==> config.mk <==
export PLATFORM = asap7
export DESIGN_NAME = mem_stage_lsu
export DESIGN_NICKNAME = d
export VERILOG_FILES = /design/src/rtl/mem_stage_lsu.sv
export SDC_FILE = /design/constraint.sdc
export NUM_CORES = 1
export LEC_CHECK = 0
export BUFFER_PORTS_ARGS = -buffer_cell BUFx2_ASAP7_75t_R
export CAP_MARGIN = 25
export CORE_AREA = 1 1 14.6 14.8
export CORNER = TC
export CTS_BUF_LIST = BUFx8_ASAP7_75t_R
export DETAILED_ROUTE_END_ITERATION = 16
export DIE_AREA = 0 0 15.6 15.8
export PLACE_DENSITY = 0.84
export SYNTH_ARGS = -nofsm -noshare
export SYNTH_HDL_FRONTEND = slang
export SYNTH_SLANG_ARGS = --single-unit
==> constraint.sdc <==
# times in ps, capacitances in fF
create_clock -name clk_i -period 340 [get_ports clk_i]
set_input_delay 51 -clock clk_i [delete_from_list [all_inputs] [get_ports clk_i]]
set_output_delay 51 -clock clk_i [all_outputs]
set_load 5 [all_outputs]
==> src/rtl/mem_stage_lsu.sv <==
// MEM-stage load/store unit: drives a multi-cycle req/ack data bus, steers store lanes,
// aligns and extends load data, and stalls the pipeline while an access is outstanding.
module mem_stage_lsu #(
    parameter int unsigned TIMEOUT = 255
) (
    input  logic        clk_i,
    input  logic        rst_i,
    input  logic        mem_read_i,
    input  logic        mem_write_i,
    input  logic [2:0]  funct3_i,
    input  logic [31:0] addr_i,
    input  logic [31:0] wdata_i,
    output logic        stall_o,
    output logic [31:0] load_data_o,
    output logic        done_o,
    output logic        fault_o,
    output logic        timeout_o,
    output logic        bus_req_o,
    output logic        bus_we_o,
    output logic [31:0] bus_addr_o,
    output logic [31:0] bus_wdata_o,
    output logic [3:0]  bus_be_o,
    input  logic [31:0] bus_rdata_i,
    input  logic        bus_ack_i
);

    localparam int unsigned CNT_W = 10;

    typedef enum logic [1:0] {
        IDLE = 2'd0,
        WAIT = 2'd1,
        RESP = 2'd2
    } state_e;

    state_e             state_q, state_d;
    logic [CNT_W-1:0]   cnt_q, cnt_d;
    logic               we_q, we_d;
    logic [31:0]        addr_q, addr_d;
    logic [3:0]         be_q, be_d;
    logic [31:0]        wdata_q, wdata_d;
    logic [2:0]         funct3_q, funct3_d;
    logic               to_q, to_d;
    logic [31:0]        load_data_q, load_data_d;

    logic               access;
    logic               illegal;
    logic [3:0]         be_c;
    logic [31:0]        wdata_c;
    logic [7:0]         rd_byte;
    logic [15:0]        rd_half;
    logic [31:0]        rd_ext;

    // Legality check and store lane steering for the instruction presented in IDLE
    always_comb begin
        access  = mem_read_i | mem_write_i;
        illegal = 1'b0;
        if (mem_write_i) begin
            if (funct3_i >= 3'b011) illegal = 1'b1;
        end else if (funct3_i == 3'b011 || funct3_i[2:1] == 2'b11) begin
            illegal = 1'b1;
        end
        if (funct3_i[1:0] == 2'b01 && addr_i[0]) illegal = 1'b1;
        if (funct3_i[1:0] == 2'b10 && addr_i[1:0] != 2'b00) illegal = 1'b1;

        case (funct3_i[1:0])
            2'b00: begin
                be_c    = 4'b0001 << addr_i[1:0];
                wdata_c = {4{wdata_i[7:0]}};
            end
            2'b01: begin
                be_c    = addr_i[1] ? 4'b1100 : 4'b0011;
                wdata_c = {2{wdata_i[15:0]}};
            end
            default: begin
                be_c    = 4'b1111;
                wdata_c = wdata_i;
            end
        endcase
    end

    // Load alignment and sign/zero extension from the latched access
    always_comb begin
        rd_byte = bus_rdata_i[{addr_q[1:0], 3'b000} +: 8];
        rd_half = bus_rdata_i[{addr_q[1], 4'b0000} +: 16];
        case (funct3_q)
            3'b000:  rd_ext = {{24{rd_byte[7]}}, rd_byte};
            3'b100:  rd_ext = {24'd0, rd_byte};
            3'b001:  rd_ext = {{16{rd_half[15]}}, rd_half};
            3'b101:  rd_ext = {16'd0, rd_half};
            default: rd_ext = bus_rdata_i;
        endcase
    end

    always_comb begin
        state_d     = state_q;
        cnt_d       = cnt_q;
        we_d        = we_q;
        addr_d      = addr_q;
        be_d        = be_q;
        wdata_d     = wdata_q;
        funct3_d    = funct3_q;
        to_d        = to_q;
        load_data_d = load_data_q;
        stall_o     = 1'b0;
        fault_o     = 1'b0;

        case (state_q)
            IDLE: begin
                cnt_d = '0;
                to_d  = 1'b0;
                if (access) begin
                    if (illegal) begin
                        fault_o     = 1'b1;
                        load_data_d = '0;
                    end else begin
                        we_d     = mem_write_i;
                        addr_d   = addr_i;
                        be_d     = be_c;
                        wdata_d  = wdata_c;
                        funct3_d = funct3_i;
                        stall_o  = 1'b1;
                        state_d  = WAIT;
                    end
                end
            end
            WAIT: begin
                stall_o = 1'b1;
                if (bus_ack_i) begin
                    if (!we_q) load_data_d = rd_ext;
                    state_d = RESP;
                end else if (cnt_q == CNT_W'(TIMEOUT - 1)) begin
                    to_d        = 1'b1;
                    load_data_d = '0;
                    state_d     = RESP;
                end else begin
                    cnt_d = cnt_q + CNT_W'(1);
                end
            end
            RESP: begin
                state_d = IDLE;
            end
            default: begin
                state_d = IDLE;
            end
        endcase

        if (rst_i) begin
            stall_o = 1'b0;
            fault_o = 1'b0;
        end
    end

    always_ff @(posedge clk_i) begin
        if (rst_i) begin
            state_q     <= IDLE;
            cnt_q       <= '0;
            we_q        <= 1'b0;
            addr_q      <= '0;
            be_q        <= '0;
            wdata_q     <= '0;
            funct3_q    <= '0;
            to_q        <= 1'b0;
            load_data_q <= '0;
        end else begin
            state_q     <= state_d;
            cnt_q       <= cnt_d;
            we_q        <= we_d;
            addr_q      <= addr_d;
            be_q        <= be_d;
            wdata_q     <= wdata_d;
            funct3_q    <= funct3_d;
            to_q        <= to_d;
            load_data_q <= load_data_d;
        end
    end

    assign bus_req_o   = (state_q == WAIT);
    assign bus_we_o    = we_q;
    assign bus_addr_o  = {addr_q[31:2], 2'b00};
    assign bus_wdata_o = wdata_q;
    assign bus_be_o    = be_q;
    assign done_o      = (state_q == RESP) && !rst_i;
    assign timeout_o   = done_o && to_q;
    assign load_data_o = load_data_q;

endmodule

==> asap7_excerpts/config.mk <==
# From asap7/config.mk (excerpt)
# The design's config.mk overrides what is set with ?=.
export DONT_USE_CELLS          = *x1p*_ASAP7* *xp*_ASAP7*
export DONT_USE_CELLS          += SDF* ICG*
export IO_PLACER_H             ?= M4
export IO_PLACER_V             ?= M5
export PLACE_DENSITY ?= 0.60
export MIN_ROUTING_LAYER       ?= M2
export MIN_CLK_ROUTING_LAYER   ?= M4
export MAX_ROUTING_LAYER       ?= M7
==> asap7_excerpts/tech.lef <==
# From asap7/lef/asap7_tech_1x_201209.lef (excerpt)
LAYER M2
  TYPE ROUTING ;
  DIRECTION HORIZONTAL ;
  WIDTH 0.018 ;
  PITCH 0.045 0.036 ;
END M2
LAYER M3
  TYPE ROUTING ;
  DIRECTION VERTICAL ;
  PITCH 0.036 ;
  WIDTH 0.018 ;
END M3
LAYER M4
  TYPE ROUTING ;
  DIRECTION HORIZONTAL ;
  PITCH 0.048 ;
  WIDTH 0.024 ;
END M4
LAYER M5
  TYPE ROUTING ;
  DIRECTION VERTICAL ;
  PITCH 0.048 ;
  WIDTH 0.024 ;
END M5
LAYER M6
  TYPE ROUTING ;
  DIRECTION HORIZONTAL ;
  PITCH 0.064 ;
  WIDTH 0.032 ;
END M6
LAYER M7
  TYPE ROUTING ;
  DIRECTION VERTICAL ;
  PITCH 0.064 ;
  WIDTH 0.032 ;
  TYPE ROUTING ;
  DIRECTION VERTICAL ;
END M7
# From asap7/lef/asap7sc7p5t_28_R_1x_220121a.lef (excerpt)
SITE asap7sc7p5t
  CLASS CORE ;
  SIZE 0.054 BY 0.270 ;
END asap7sc7p5t
==> asap7_excerpts/setRC.tcl <==
# From asap7/setRC.tcl (excerpt)
# kohm/um and fF/um, for estimates until the routed wires are extracted.
set_layer_rc -layer M2 -resistance 4.62311E-02 -capacitance 1.84542E-01
set_layer_rc -layer M3 -resistance 3.63251E-02 -capacitance 1.53955E-01
set_layer_rc -layer M4 -resistance 2.03083E-02 -capacitance 1.89434E-01
set_layer_rc -layer M5 -resistance 1.93005E-02 -capacitance 1.71593E-01
set_layer_rc -layer M6 -resistance 1.18619E-02 -capacitance 1.76146E-01
set_layer_rc -layer M7 -resistance 1.25311E-02 -capacitance 1.47030E-01
set_wire_rc -signal -resistance 3.23151E-02 -capacitance 1.73323E-01
set_wire_rc -clock -resistance 5.13971E-02 -capacitance 1.44549E-01
==> asap7_excerpts/cells.lib <==
/* Excerpt of the cell library that the flow read, with its values unchanged. It holds, for a
   selection of cell families, the type with the most total area after synthesis of the first run.
   Some cells of the worst setup path after layout of the first run are included. Delay tables are
   given for some arcs of that path, cut to the rows and columns near its slews and loads. All files
   have the units and conditions of the first. Everything else is left out. */
/* asap7/lib/NLDM/asap7sc7p5t_AO_RVT_TT_nldm_211120.lib.gz */
library (asap7sc7p5t_AO_RVT_TT_nldm_211120) {
  delay_model : table_lookup;
  capacitive_load_unit (1,ff);
  leakage_power_unit : "1pW";
  time_unit : "1ps";
  voltage_unit : "1V";
  nom_temperature : 25;
  nom_voltage : 0.7;
  operating_conditions (PVT_0P7V_25C) {
    process : 1;
    temperature : 25;
    voltage : 0.7;
  }
  cell (AO21x1_ASAP7_75t_R) {
    area : 0.08748;
    leakage_power () {
      value : 121.333;
    }
    pin (Y) {
      direction : output;
      function : "(A1 * A2) + (B)";
    }
    pin (A1) {
      direction : input;
      capacitance : 0.556025;
    }
    pin (A2) {
      direction : input;
      capacitance : 0.57002;
    }
    pin (B) {
      direction : input;
      capacitance : 0.570737;
    }
  }
}
/* asap7/lib/NLDM/asap7sc7p5t_INVBUF_RVT_TT_nldm_220122.lib.gz */
library (asap7sc7p5t_INVBUF_RVT_TT_nldm_211120) {
  lu_table_template (delay_template_7x7_x1) {
    variable_1 : input_net_transition;
    variable_2 : total_output_net_capacitance;
  }
  cell (BUFx2_ASAP7_75t_R) {
    area : 0.0729;
    pin (Y) {
      direction : output;
      function : "A";
      timing () {
        related_pin : "A";
        timing_sense : positive_unate;
        timing_type : combinational;
        cell_rise (delay_template_7x7_x1) {
          index_1 ("5, 10, 20");
          index_2 ("1.44, 2.88, 5.76");
          values ( \
            "17.1391, 20.4947, 26.5415", \
            "18.9382, 22.2233, 28.3809", \
            "22.2077, 25.515, 31.5351" \
          );
        }
      }
    }
    pin (A) {
      direction : input;
      capacitance : 0.534279;
    }
  }
  cell (BUFx3_ASAP7_75t_R) {
    area : 0.08748;
    pin (Y) {
      direction : output;
      function : "A";
      timing () {
        related_pin : "A";
        timing_sense : positive_unate;
        timing_type : combinational;
        cell_rise (delay_template_7x7_x1) {
          index_1 ("20, 40, 80");
          index_2 ("5.76, 11.52, 23.04");
          values ( \
            "26.961, 34.7612, 50.1283", \
            "32.3295, 40.228, 55.5787", \
            "39.5581, 47.4627, 62.842" \
          );
        }
      }
    }
    pin (A) {
      direction : input;
      capacitance : 0.62959;
    }
  }
}
/* asap7/lib/NLDM/asap7sc7p5t_OA_RVT_TT_nldm_211120.lib.gz */
library (asap7sc7p5t_OA_RVT_TT_nldm_211120) {
  cell (OA211x2_ASAP7_75t_R) {
    area : 0.11664;
    leakage_power () {
      value : 158.446;
    }
    pin (Y) {
      direction : output;
      function : "(A1 * B * C) + (A2 * B * C)";
    }
    pin (A1) {
      direction : input;
      capacitance : 0.488092;
    }
    pin (A2) {
      direction : input;
      capacitance : 0.516908;
    }
    pin (B) {
      direction : input;
      capacitance : 0.393812;
    }
    pin (C) {
      direction : input;
      capacitance : 0.404454;
    }
  }
}
/* asap7/lib/NLDM/asap7sc7p5t_SEQ_RVT_TT_nldm_220123.lib */
library (asap7sc7p5t_SEQ_RVT_TT_nldm_220123) {
  lu_table_template (delay_template_7x7) {
    variable_1 : input_net_transition;
    variable_2 : total_output_net_capacitance;
  }
  cell (DFFHQNx1_ASAP7_75t_R) {
    area : 0.2916;
    leakage_power () {
      value : 229.737;
    }
    pin (QN) {
      direction : output;
      function : "IQN";
    }
    pin (CLK) {
      direction : input;
      capacitance : 0.474736;
    }
    pin (D) {
      direction : input;
      capacitance : 0.558822;
    }
    ff (IQN,IQNN) {
      clocked_on : "CLK";
      next_state : "!D";
    }
  }
  cell (DFFHQNx2_ASAP7_75t_R) {
    area : 0.30618;
    pin (QN) {
      direction : output;
      function : "IQN";
      timing () {
        related_pin : "CLK";
        timing_sense : non_unate;
        timing_type : rising_edge;
        cell_rise (delay_template_7x7) {
          index_1 ("5, 10, 20");
          index_2 ("1.44, 2.88, 5.76");
          values ( \
            "54.122, 59.7977, 68.7304", \
            "55.8866, 61.5686, 70.4949", \
            "59.1158, 64.8046, 73.7333" \
          );
        }
      }
    }
    pin (CLK) {
      direction : input;
      capacitance : 0.474859;
    }
    pin (D) {
      direction : input;
      capacitance : 0.559029;
    }
    ff (IQN,IQNN) {
      clocked_on : "CLK";
      next_state : "!D";
    }
  }
}
/* asap7/lib/NLDM/asap7sc7p5t_SIMPLE_RVT_TT_nldm_211120.lib.gz */
library (asap7sc7p5t_SIMPLE_RVT_TT_nldm_211120) {
  lu_table_template (delay_template_7x7_x1) {
    variable_1 : input_net_transition;
    variable_2 : total_output_net_capacitance;
  }
  cell (AND3x1_ASAP7_75t_R) {
    area : 0.08748;
    pin (Y) {
      direction : output;
      function : "(A * B * C)";
      timing () {
        related_pin : "B";
        timing_sense : positive_unate;
        timing_type : combinational;
        cell_rise (delay_template_7x7_x1) {
          index_1 ("40, 80");
          index_2 ("1.44, 2.88, 5.76");
          values ( \
            "34.1009, 40.6426, 52.5282", \
            "39.9638, 46.6283, 58.6928" \
          );
        }
      }
    }
    pin (A) {
      direction : input;
      capacitance : 0.589755;
    }
    pin (B) {
      direction : input;
      capacitance : 0.553015;
    }
    pin (C) {
      direction : input;
      capacitance : 0.55229;
    }
  }
  cell (AND4x1_ASAP7_75t_R) {
    area : 0.10206;
    pin (Y) {
      direction : output;
      function : "(A * B * C * D)";
      timing () {
        related_pin : "D";
        timing_sense : positive_unate;
        timing_type : combinational;
        cell_rise (delay_template_7x7_x1) {
          index_1 ("20, 40");
          index_2 ("0.72, 1.44");
          values ( \
            "32.0554, 36.2086", \
            "34.6562, 38.8643" \
          );
        }
      }
    }
    pin (A) {
      direction : input;
      capacitance : 0.59462;
    }
    pin (B) {
      direction : input;
      capacitance : 0.552521;
    }
    pin (C) {
      direction : input;
      capacitance : 0.549304;
    }
    pin (D) {
      direction : input;
      capacitance : 0.567779;
    }
  }
}
-- After elaboration in Yosys (flattened, before gate mapping)
Cells that the tools add are included.
- add/sub/neg operators: 1
- bitwise gates (word level): 2
- reductions and logical operators: 16
- magnitude comparators: 1
- eq/ne operators: 18
- shift operators: 3
- multiplexer cells: 34
- operators by type and width (operator ; number):
    $mux W32 ; 5
    $pmux W32 S2 ; 2
    $pmux W32 S4 ; 1
    $shiftx A32 B6 Y16 ; 1
    $shiftx A32 B6 Y8 ; 1
    $mux W10 ; 2
    $pmux W10 S2 ; 1
    $mux W1 ; 14
    $reduce_and A3 Y1 ; 4
    $add A10 B1 Y10 const B ; 1
    $eq A10 B8 Y1 const B ; 1
    $ne A2 B2 Y1 const B ; 5
    $mux W2 ; 4
    $pmux W4 S2 ; 1
    $eq A2 B2 Y1 const B ; 3
    $eq A3 B3 Y1 const B ; 2
    $reduce_and A5 Y1 ; 1
    $eq A2 B1 Y1 const B ; 2
    $logic_and A1 B1 Y1 ; 4
    $logic_not A2 Y1 ; 2
    $mux W4 ; 1
    $pmux W1 S2 ; 2
    $pmux W2 S2 ; 1
    $reduce_bool A2 Y1 ; 2
    12 further kinds ; 12
- word-level logic and storage cells: 84
- input port bits: 104
- flip-flop bits (word level): 117

-- Logic depth before layout (Yosys ltp)
Gate-level depths: netlist of the first run.
- depth in word-level cells: 10
- gate-level depth with buffers: 7
- depth with buffers taken out: 5

-- Worst setup path after synthesis of the first run
No wires, ideal clock.
- kind: input to output
- start: input addr_i[1]
- end: output stall_o
- slack: 44.2 ps
- path buffers: 2
- data required time: 289.0 ps
- stages on the path: 6
- arrival time: 244.8 ps
- cells stage by stage: OR4x1 > NAND2x1 > BUFx2 > BUFx2 > AO21x1 > AND3x1
- cells in the longest elaborated chain, start to end: 7
- RTL lines (what ; line ; RTL):
    start, declared ; 11 ; input logic [31:0] addr_i,
    $reduce_bool A2 Y1 ; 63 ; if (funct3_i[1:0] == 2'b10 && addr_i[1:0] != 2'b00) illegal = 1'b1;
    $logic_and A1 B1 Y1 ; 63 ;
    $mux W1 ; 63 ;
    $mux W1 ; 112 ; if (illegal) begin
    $mux W1 ; 111 ; if (access) begin
    $pmux W1 S2 ; 107 ; case (state_q)
    $mux W1 ; 147 ; if (rst_i) begin
    end, declared ; 13 ; output logic stall_o,
Every way passes these cells.

-- Worst setup path after layout of the first run
- start: register state_q[1]
- end: output fault_o
- cells in the longest elaborated chain, start to end: 3
- RTL lines (what ; line ; RTL):
    start, declared ; 35 ; state_e state_q, state_d;
    start signal, assigned ; 165 ; state_q <= state_d;
    $logic_not A2 Y1 ; 107 ;
    $mux W1 ; 107 ;
    $mux W1 ; 147 ;
    end, declared ; 16 ; output logic fault_o,
Every way passes these cells.

-- Cells and area after synthesis of the first run, for the excerpt's cell types
- instances and area (cell ; number ; area of all instances (um2)):
    DFFHQNx1 ; 117 ; 34.117
    OA211x2 ; 105 ; 12.247
    AO21x1 ; 98 ; 8.573
    BUFx2 ; 83 ; 6.051
    AND3x1 ; 13 ; 1.137
    AND4x1 ; 4 ; 0.408
    BUFx3 ; 2 ; 0.175
    other types (25) ; 323 ; 27.440
    total ; 745 ; 90.148

-- Worst setup path after layout of the first run, arc by arc
With extracted wires. A load is pins plus wire; the timer also models wire resistance, so a delay can differ from the table's value at that load.
- kind: register to output
- launch clock arrival: 61.9 ps
- arcs (cell ; pins ; transitions ; wire delay to the input (ps) ; input slew (ps) ; output load (fF) ; arc delay (ps)):
    DFFHQNx2 ; CLK -> QN ; rise -> rise ; 0.0 ; 13.9 ; 5.33 ; 70.1
    AND3x1 ; B -> Y ; rise -> rise ; 0.9 ; 40.7 ; 3.51 ; 43.1
    BUFx3 ; A -> Y ; rise -> rise ; 0.4 ; 37.9 ; 7.45 ; 33.4
    AND4x1 ; D -> Y ; rise -> rise ; 0.2 ; 27.8 ; 1.05 ; 34.9
    BUFx2 ; A -> Y ; rise -> rise ; 0.1 ; 18.3 ; 5.12 ; 29.4
- arrival time: 275.1 ps
- data required time: 289.0 ps
- slack: 13.9 ps

==> key figures, run 1 <==
Status
  – Status: completed

Placed design
  – IO buf count: 207
  – Placer Congestion: 0.6147
  – Dpl hpwl: 1642 um
  – Setup WS pre-CTS: 18.96 ps
  – DP Cell Count: 988
  – Post-Place Cell Area: 103.8 um^2

Layout
  – Final nets: 1015
  – Antenna cells: 0
  – Share of cells above drive strength 1: 0.4821
  – Layout area overhead: 19.97%
  – Post-Layout Cell Count: 1021
  – # fillers: 964
  – Post-route cell area: 108.2 um^2

Setup path
  – CP max-delay cell: DFFHQNx2
  – Worst path cell trace: AND3x1 > BUFx3 > AND4x1 > BUFx2
  – Crit Path Category: reg -> out
  – Critical Path Source Type: flip-flop
  – CP peak stage delay: 70 ps
  – CP arrival: 275 ps
  – Crit end category: output port
  – Max FO, Critical Path: 10
  – Worst Path Required: 289 ps

Power
  – Switching part of the total: 0.3029
  – Max rail drop VDD: 3250 uV
  – Share of total power in the clock network: 0.301
  – Cell-internal power: 0.0008188 W
  – Combinational power share: 0.294
  – Lkg Pwr: 97.71 nW
  – PwrDens: 10860 mW/mm^2
  – P_sw: 0.0003559 W
  – Share of power burned in registers: 0.405

Floorplan
  – Die height: 15.80 um
  – Chip width: 15.60 um
  – Starting density of the core: 0.4927
  – # IOs: 210
  – DIE AREA: 246.5 um^2
  – Num rows: 50
  – Area of the core: 183.0 um^2

Logic synthesis
  – Post-Syn Area per Cell: 0.1210 um^2
  – Cells after synthesis: 745
  – Yosys cell types: 32
  – Mapped cell area: 90.15 um^2
  – Seq/Total Area, Yosys: 0.3785
  – Synth Warn #: 1
  – Seq cells post-synth: 117

Routing
  – Antenna viol nets, final: 0
  – Iteration-0 DRC Markers: 250
  – M3 wire length: 964 um
  – Via count: 7380
  – Pre-antenna DRT Iters: 4
  – Average wire per standard cell: 2.150 um
  – M2 Routed Length: 759 um
  – Via density: 7.228
  – Drt drc: 0
  – M4 WL post-DR: 348 um
  – Final WL: 2195 um

Hold path
  – Hold/Removal Path Class: in -> reg

STA
  – Peak Freq: 3067 MHz
  – Slew Viols, Final: 0
  – Hold Vio Cnt, Final: 0
  – RSZ-0062 raised after global routing: no
  – Fin worst setup slack: 13.94 ps
  – Final Cycle Share: 0.9590
  – Worst Skew: 4.045 ps
  – Min Hold Slack: 20.26 ps
  – Max transition margin: 0.5748
  – Setup TNS: 0 ps
  – # setup viols final: 0
  – Worst-Margin Slew: 136.1 ps
  – Minimum clock period after layout: 326.1 ps

GRT
  – Largest net degree at the start of global routing: 61
  – Overall Global Routing Usage: 0.1061
  – First-pass GRT wire length: 3338 um
  – Total gr overflow: 0
  – Number of global-route vias before repair: 6753

Clock network
  – Clk pin slew, worst setup/hold paths: 14 ps
  – Worst-Skew Late Latency: 62 ps
  – # clock sinks: 117
  – Root Buffer: BUFx8
  – Bufs on Longest Clock Path: 2
  – Hold Buf Count CTS: 0
  – Htree depth: 4
  – TritonCTS clock tree: built
  – Num CTS Buffers: 17

Job
  – # Max-Cap Violations: 0
## cell usage in the layout (no fill, tap or decap), types with 3 or more instances in the layout
cell type    n
AND4x1       4
OA211x2    105
AND2x2      47
AND3x1      13
AO32x1       4
BUFx6f       4
BUFx8       20
AO221x1     12
OR3x1        9
AO211x2      3
OR4x1       22
AOI211x1    10
OR2x2        4
OA222x2      7
OAI21x1     10
BUFx2      207
XOR2x2       3
AO21x1      98
INVx2        4
OA21x2      11
AOI21x1      7
BUFx3       23
DFFHQNx1   116
INVx1      131
NAND2x1     31
## state kept, by name (all words and copies together), names as in the netlist
| name | cells |
|---|---|
| addr_q | 32 |
| bus_be_o | 4 |
| bus_wdata_o | 32 |
| bus_we_o | 1 |
| cnt_q | 10 |
| funct3_q | 3 |
| load_data_o | 32 |
| state_q | 2 |
| to_q | 1 |
## per-stage QoR
step             util  total power [W]
2_1_floorplan       -        0.0007584
3_3_place_gp   0.5673        0.0008285
3_5_place_dp   0.5673        0.0008306
4_1_cts        0.5892         0.001178
5_1_grt        0.5911         0.001209
6_report       0.5911         0.001175
## worst max-delay path: cells and delay by family (launching register included)
kind / cells / cell delay [ps]
flops: 1 / 70
simple gates: 2 / 78
buf+inv: 2 / 63
## Yosys cell counts (all sizes together)
| cell type | instances | share of area |
|---|---|---|
| AND3 | 13 | 0.013 |
| NOR2 | 2 | 0.0019 |
| OR4 | 22 | 0.025 |
| AND5 | 1 | 0.0032 |
| AO221 | 12 | 0.019 |
| OR2 | 4 | 0.0039 |
| TIELO | 1 | 0.00049 |
| NAND3 | 2 | 0.0036 |
| AOI211 | 10 | 0.019 |
| BUF | 88 | 0.074 |
| AOI21 | 7 | 0.0091 |
| AOI221 | 1 | 0.0023 |
| OA21 | 11 | 0.012 |
| OA211 | 105 | 0.14 |
| AO211 | 3 | 0.0078 |
| AND4 | 4 | 0.0045 |
| AO21 | 99 | 0.096 |
| OAI21 | 10 | 0.013 |
| OR3 | 9 | 0.0087 |
| INV | 128 | 0.062 |
| DFFHQN | 117 | 0.38 |
| AO22 | 1 | 0.0015 |
| AO32 | 4 | 0.0052 |
| AND2 | 47 | 0.046 |
| XOR2 | 3 | 0.0053 |
| OA31 | 1 | 0.0024 |
| OA222 | 7 | 0.014 |
| OR5 | 2 | 0.0026 |
| NAND2 | 31 | 0.030 |
## repair_timing
item	CTS	global route
setup buffers	0	4
resized for setup	1	0
endpoints found under the hold margin	0	0
setup endpoints to repair	1	1
pin swaps	0	0
## routing by layer
metal / part of all wire / up-vias / GRT usage
M7: 0 / - / 0
M6: 0 / 0 / 0
M5: 0.055 / 0 / 0.03716
M4: 0.16 / 127 / 0.06249
M3: 0.44 / 579 / 0.1928
M2: 0.35 / 3787 / 0.2317
M1: - / 2887 / -
## cell type report
class | instances | area, um^2 | area share
multi-input cells | 411 | 43.73 | 0.4043
flip-flops and latches | 117 | 34.13 | 0.3156
repair buffers | 234 | 17.69 | 0.1635
inverters | 128 | 5.613 | 0.05190
clock buffers | 20 | 3.499 | 0.03235
well taps | 100 | 2.916 | 0.02696
clock inverters | 9 | 0.4957 | 0.004583
tie cells | 2 | 0.08748 | 0.0008088
## worst paths after layout
check / startpoint / end / slack, ps / depth (start not counted)
setup / recovery: state_q[1] / fault_o / 14 / 4
hold / removal: addr_i[23] / addr_q[23] / 20 / 2
setup reg to reg: cnt_q[2] / load_data_o[22] / 22 / 5
hold reg to reg: to_q / to_q / 55 / 1
## power groups by stage
| stage | clock (W) | combinational (W) | sequential [W] |
|---|---|---|---|
| 2_1_floorplan | 0 | 0.000272 | 0.000486 |
| 3_3_place_gp | 0 | 0.000341 | 0.000487 |
| 3_5_place_dp | 0 | 0.000343 | 0.000488 |
| 4_1_cts | 0.000358 | 0.000344 | 0.000476 |
| 5_1_grt | 0.000374 | 0.000359 | 0.000476 |
| 6_report | 0.000354 | 0.000345 | 0.000476 |
## cell families (layout without fill, tap and decap cells)
family | Yosys count | in the layout | synth area share
AO/OA/AOI/OAI | 271 | 271 | 0.3380
XOR/XNOR | 3 | 3 | 0.005337
buffers and inverters | 216 | 391 | 0.1360
flip-flops | 117 | 117 | 0.3785
other | 1 | 2 | 0.0004852
AND/OR/NAND/NOR | 137 | 137 | 0.1417
No activity file was read; power rests on OpenSTA's default activity.
==> inputs of run 2 (changes only) <==
--- a/config.mk
+++ b/config.mk
@@ -7,12 +7,13 @@
 export LEC_CHECK = 0
 export BUFFER_PORTS_ARGS = -buffer_cell BUFx2_ASAP7_75t_R
 export CAP_MARGIN = 25
-export CORE_AREA = 1 1 14.6 14.8
+export CORE_AREA = 1 1 14.1 14.3
 export CORNER = TC
 export CTS_BUF_LIST = BUFx8_ASAP7_75t_R
 export DETAILED_ROUTE_END_ITERATION = 16
-export DIE_AREA = 0 0 15.6 15.8
-export PLACE_DENSITY = 0.84
+export DIE_AREA = 0 0 15.1 15.3
+export PLACE_DENSITY = 0.79
+export SLEW_MARGIN = 20
 export SYNTH_ARGS = -nofsm -noshare
 export SYNTH_HDL_FRONTEND = slang
 export SYNTH_SLANG_ARGS = --single-unit
==> key figures, run 2 (synthesis gave the netlist of run 1 again) <==
Status
  – Status: completed

Layout
  – Final nets: 1012
  – Most common cell after layout, fill and taps aside: BUFx2
  – Layout area overhead: 20.01%
  – Multi-input logic area: 43.73 um^2
  – Storage element area: 34.12 um^2
  – Post-route cell area: 108.2 um^2
  – # fillers: 913
  – Share of cells above drive strength 1: 0.4853
  – Antenna cells: 0
  – Most frequent cells in the layout: BUFx2, INVx1, DFFHQNx1

Setup path
  – Crit Path Category: reg -> out
  – Critical Path Source Type: flip-flop
  – CP max-delay cell: DFFHQNx1
  – Crit end category: output port
  – Worst Path Required: 289 ps
  – CP arrival: 257 ps
  – Worst path cell trace: AND3x1 > AND4x1 > BUFx2
  – Max FO, Critical Path: 10
  – CP peak stage delay: 82 ps

Job
  – # Max-Cap Violations: 0

Power
  – Overall power: 0.001204 W
  – Max rail drop VDD: 3321 uV
  – PwrDens: 11130 mW/mm^2
  – Lkg Pwr: 97.88 nW

Routing
  – Via density: 7.211
  – Average wire per standard cell: 2.141 um
  – Iteration-0 DRC Markers: 169
  – Via count: 7334
  – Pre-antenna DRT Iters: 4
  – Final WL: 2177 um
  – Antenna viol nets, final: 0
  – Drt drc: 0

STA
  – Worst Skew: 3.712 ps
  – Peak Freq: 3249 MHz
  – Setup TNS: 0 ps
  – Worst-Margin Slew: 117.6 ps
  – Fin worst setup slack: 32.22 ps
  – Slew Viols, Final: 0
  – Final Cycle Share: 0.9052
  – # setup viols final: 0
  – RSZ-0062 raised after global routing: no
  – Minimum clock period after layout: 307.8 ps
  – Hold Vio Cnt, Final: 0
  – Max transition margin: 0.6324

Clock network
  – # clock sinks: 117
  – Post-cts gate resize count: 0
  – Bufs on Longest Clock Path: 2
  – TritonCTS clock tree: built
  – Num CTS Buffers: 17
  – Htree depth: 4
  – Clk pin slew, worst setup/hold paths: 16 ps
  – Hold Buf Count CTS: 0
  – Post-CTS setup buffers: 0
  – Worst-Skew Late Latency: 62 ps
  – Root Buffer: BUFx8

GRT
  – Largest net degree at the start of global routing: 61
  – Overall Global Routing Usage: 0.1140
  – Number of global-route vias before repair: 6899
  – First-pass GRT wire length: 3360 um
  – Total gr overflow: 0

Floorplan
  – Chip width: 15.10 um
  – Num rows: 48
  – Area of the core: 169.4 um^2
  – Starting density of the core: 0.5323
  – # IOs: 210
  – DIE AREA: 231.0 um^2
  – Die height: 15.30 um

Placed design
  – IO buf count: 207
  – Placer Congestion: 0.6304
  – Dpl hpwl: 1632 um
  – Post-Place Cell Area: 103.8 um^2
  – Setup WS pre-CTS: 36.37 ps

Hold path
  – Hold/Removal Path Class: in -> reg
==> run 2: changes by cell type in the layout (fill, tap and decap cells not counted) <==
cell and delta:
BUFx3 -3, BUFx8 -2, DFFHQNx1 +1, DFFHQNx2 -1, INVx1 -4, INVx2 -2, INVx3 +1, INVx4 +4
INVx5 +4, INVx6 +2
==> run 2: path summary, 6_finish.rpt <==
path / to / depth (start not counted) / slack, ps / from
max: fault_o / 3 / 32 / state_q[1]
min: addr_q[3] / 2 / 19 / addr_i[3]
max reg2reg: load_data_o[31] / 6 / 39 / cnt_q[5]
min reg2reg: to_q / 1 / 54 / to_q
==> run 2: final cells by class <==
| type | instances | share of cell area |
|---|---|---|
| Multi-Input combinational cell | 411 | 0.4042 |
| Sequential cell | 117 | 0.3154 |
| Timing Repair Buffer | 231 | 0.1611 |
| Inverter | 128 | 0.05189 |
| Clock buffer | 18 | 0.02911 |
| Tap cell | 96 | 0.02588 |
| Clock inverter | 14 | 0.01173 |
| Tie cell | 2 | 0.0008086 |
==> run 2: metal layers <==
metal | routed length (um) | share of wire | vias up | track usage
M1 | - | - | 2884 | -
M3 | 987 | 0.45 | 603 | 0.2139
M7 | 0 | 0 | - | 0
M6 | 0 | 0 | 0 | 0
M4 | 358 | 0.16 | 120 | 0.07081
M2 | 724 | 0.33 | 3727 | 0.2357
M5 | 107 | 0.049 | 0 | 0.04112
==> run 2: where the power goes <==
group	total (W)	leakage, nW	internal (W)	switching [W]
Clock	0.000386	5.81	0.000200	0.000186
Combinational	0.000345	65.9	0.000152	0.000193
Sequential	0.000474	26.2	0.000461	0.0000128
Total	0.00120	97.9	0.000812	0.000392
==> run 2: worst max-delay path: cells and delay by family (launching register included) <==
family | cells | cell delay [ps]
buffers and inverters | 1 | 29
and+or+nand+nor | 2 | 83
DFF | 1 | 82
==> run 2: stage by stage <==
| step | hold slack, ps | std cells | utilization |
|---|---|---|---|
| after floorplan | 50.75 | 746 | - |
| after global placement | 52.91 | 985 | 0.6127 |
| after detailed placement | 53.18 | 985 | 0.6127 |
| after CTS | 17.27 | 1017 | 0.6388 |
| after global routing | 14.79 | 1017 | 0.6388 |
| final | 19.07 | 1017 | 0.6388 |
==> inputs of run 3 (changes only) <==
--- a/config.mk
+++ b/config.mk
@@ -5,13 +5,13 @@
 export SDC_FILE = /design/constraint.sdc
 export NUM_CORES = 1
 export LEC_CHECK = 0
+export ABC_AREA = 1
 export BUFFER_PORTS_ARGS = -buffer_cell BUFx2_ASAP7_75t_R
 export CAP_MARGIN = 25
-export CORE_AREA = 1 1 14.1 14.3
+export CORE_AREA = 1 1 14.8 15
 export CORNER = TC
-export CTS_BUF_LIST = BUFx8_ASAP7_75t_R
 export DETAILED_ROUTE_END_ITERATION = 16
-export DIE_AREA = 0 0 15.1 15.3
+export DIE_AREA = 0 0 15.8 16
 export PLACE_DENSITY = 0.79
 export SLEW_MARGIN = 20
 export SYNTH_ARGS = -nofsm -noshare
==> key figures, run 3 <==
Status
  – Status: completed

Logic synthesis
  – Yosys cell types: 27
  – Post-Syn Area per Cell: 0.1192 um^2
  – Ys async rst share: 0
  – Synth top area cells: DFFHQNx1, AOI21x1, OAI21x1
  – Seq cells post-synth: 117
  – Synth Warn #: 1
  – Share of the synthesized area in the top cell type: 0.3343
  – Seq/Total Area, Yosys: 0.3343
  – Most common cell in the netlist: AOI21x1
  – Cells after synthesis: 856
  – Leading area contributor after synthesis: DFFHQNx1
  – Mapped cell area: 102.0 um^2
  – Commonest cells post-synth: AOI21x1, INVx1, DFFHQNx1, OAI21x1, NAND2x1
  – Main synth FF type: DFFHQNx1

Layout
  – Antenna cells: 0
  – Post-Layout Cell Count: 1171
  – Final nets: 1160
  – Most common cell after layout, fill and taps aside: BUFx2
  – Share of cells above drive strength 1: 0.3452
  – Multi-input logic area: 54.81 um^2
  – # fillers: 1044
  – Storage element area: 34.12 um^2
  – Layout area overhead: 21.30%
  – Most frequent cells in the layout: BUFx2, AOI21x1, INVx1

Power
  – PwrDens: 9679 mW/mm^2
  – Cell-internal power: 0.0007827 W
  – Share of total power in the clock network: 0.371
  – Share of power burned in registers: 0.388
  – Lkg Pwr: 108.1 nW
  – Max rail drop VDD: 3991 uV
  – Combinational power share: 0.241
  – Switching part of the total: 0.3466
  – P_sw: 0.0004152 W

Routing
  – Average wire per standard cell: 1.851 um
  – M3 wire length: 1011 um
  – Final WL: 2167 um
  – Antenna viol nets, final: 0
  – M2 Routed Length: 759 um
  – Iteration-0 DRC Markers: 177
  – Pre-antenna DRT Iters: 4
  – Drt drc: 0
  – Via density: 6.618
  – M4 WL post-DR: 299 um
  – Via count: 7750

Placed design
  – IO buf count: 207
  – Placer Congestion: 0.5783
  – DP Cell Count: 1096
  – Dpl hpwl: 1609 um

STA
  – Worst-Margin Slew: 217.0 ps
  – Setup TNS: 0 ps
  – Final Cycle Share: 0.9305
  – # setup viols final: 0
  – Hold Vio Cnt, Final: 0
  – Minimum clock period after layout: 316.4 ps
  – RSZ-0062 raised after global routing: no
  – Max transition margin: 0.3220
  – Worst Skew: 5.416 ps
  – Peak Freq: 3161 MHz
  – Slew Viols, Final: 0

Setup path
  – Worst path cell trace: INVx1 > NOR2x2 > NAND2x2 > BUFx6f > AND2x2 > AND2x2 > NAND3x1 > AOI21x1
  – CP peak stage delay: 67 ps
  – Worst Path Buf+Inv: 2
  – CP delay by family, top: simple AND/OR/NAND/NOR gates
  – Worst Path Required: 403 ps
  – CP max-delay cell: DFFHQNx1
  – Max FO, Critical Path: 33
  – CP arrival: 379 ps
  – Crit end category: flip-flop
  – Crit Path Category: reg -> reg
  – Most frequent CP cell: AND2x2
  – Critical Path Source Type: flip-flop

Floorplan
  – # IOs: 210
  – Area of the core: 189.6 um^2
  – DIE AREA: 252.8 um^2
  – Num rows: 51
  – Die height: 16 um
  – Starting density of the core: 0.5382
  – Chip width: 15.80 um

GRT
  – Most Crowded Layer GR: M2
  – Number of global-route vias before repair: 7513
  – GR Util M3: 0.1987
  – M2 Use GR: 0.2333
  – Largest net degree at the start of global routing: 62
  – Overall Global Routing Usage: 0.1059
  – Total gr overflow: 0
  – First-pass GRT wire length: 3515 um
  – M4 Use GR: 0.05500

Clock network
  – Worst-Skew Late Latency: 84 ps
  – Num CTS Buffers: 17
  – TritonCTS clock tree: built
  – Bufs on Longest Clock Path: 2
  – Clk pin slew, worst setup/hold paths: 15 ps
  – Htree depth: 4
  – # clock sinks: 117
  – Post-CTS setup buffers: 0
  – Root Buffer: BUFx4

Job
  – # Max-Cap Violations: 0

Hold path
  – Hold/Removal Path Class: in -> reg
## run 3: power groups by stage
stage	clock network, W	logic (W)	registers [W]
2_1_floorplan	0	0.000228	0.000474
3_3_place_gp	0	0.000278	0.000477
3_5_place_dp	0	0.000279	0.000477
4_1_cts	0.000447	0.000288	0.000465
5_1_grt	0.000462	0.000302	0.000465
6_report	0.000444	0.000289	0.000464
## run 3: path summary, 6_finish.rpt
path / from / endpoint / slack, ps / depth (start not counted)
max: state_q[1] / cnt_q[3] / 24 / 8
min: wdata_i[7] / bus_wdata_o[7] / 4 / 3
max reg2reg: state_q[1] / cnt_q[3] / 24 / 8
min reg2reg: addr_q[13] / addr_q[13] / 53 / 1
## run 3: routing by layer
| metal | part of all wire | vias up |
|---|---|---|
| M7 | 0 | - |
| M2 | 0.35 | 3998 |
| M1 | - | 3134 |
| M3 | 0.47 | 489 |
| M6 | 0 | 0 |
| M4 | 0.14 | 129 |
| M5 | 0.045 | 0 |
## run 3: what timing repair did
item / CTS / global route
hold endpoints to repair: 42 / 0
resized for setup: 0 / 0
hold buffers: 42 / 0
## run 3: layout make-up
class	instances	share of cell area
multi-input combinational	513	0.4428
clock buffer	18	0.02780
tie	2	0.0007067
inverter	137	0.04888
tap	102	0.02403
sequential	117	0.2756
clock inverter	14	0.01543
timing repair buffer	268	0.1648
## run 3: worst register-to-register path, stage by stage (launching register included)
cell      delay (ps)
DFFHQNx1          67
INVx1             29
NOR2x2            30
NAND2x2           21
BUFx6f            32
AND2x2            42
AND2x2            43
NAND3x1           17
AOI21x1           14
## run 3: cells by family (layout without fill, tap and decap cells)
logic type	Yosys count	in the layout	synth area share
XOR/XNOR	3	3	0.004715
flip-flops	117	117	0.3343
AO/OA/AOI/OAI	337	337	0.3746
other	1	2	0.0004286
buffers and inverters	225	437	0.1282
AND/OR/NAND/NOR	173	173	0.1577
## run 3: per-stage QoR
step                utilization  hold slack [ps]  cell area (um^2)  power [W]  setup WS [ps]
floorplan                     -            51.41             102.1  0.0007021          46.05
global placement         0.6077            52.58             115.2  0.0007551          26.89
detailed placement       0.6077            53.07             115.2  0.0007566          22.61
CTS                      0.6521            2.444             123.6   0.001200          19.03
global route             0.6528           0.6706             123.8   0.001230          9.478
finish                   0.6528            3.606             123.8   0.001198          23.62
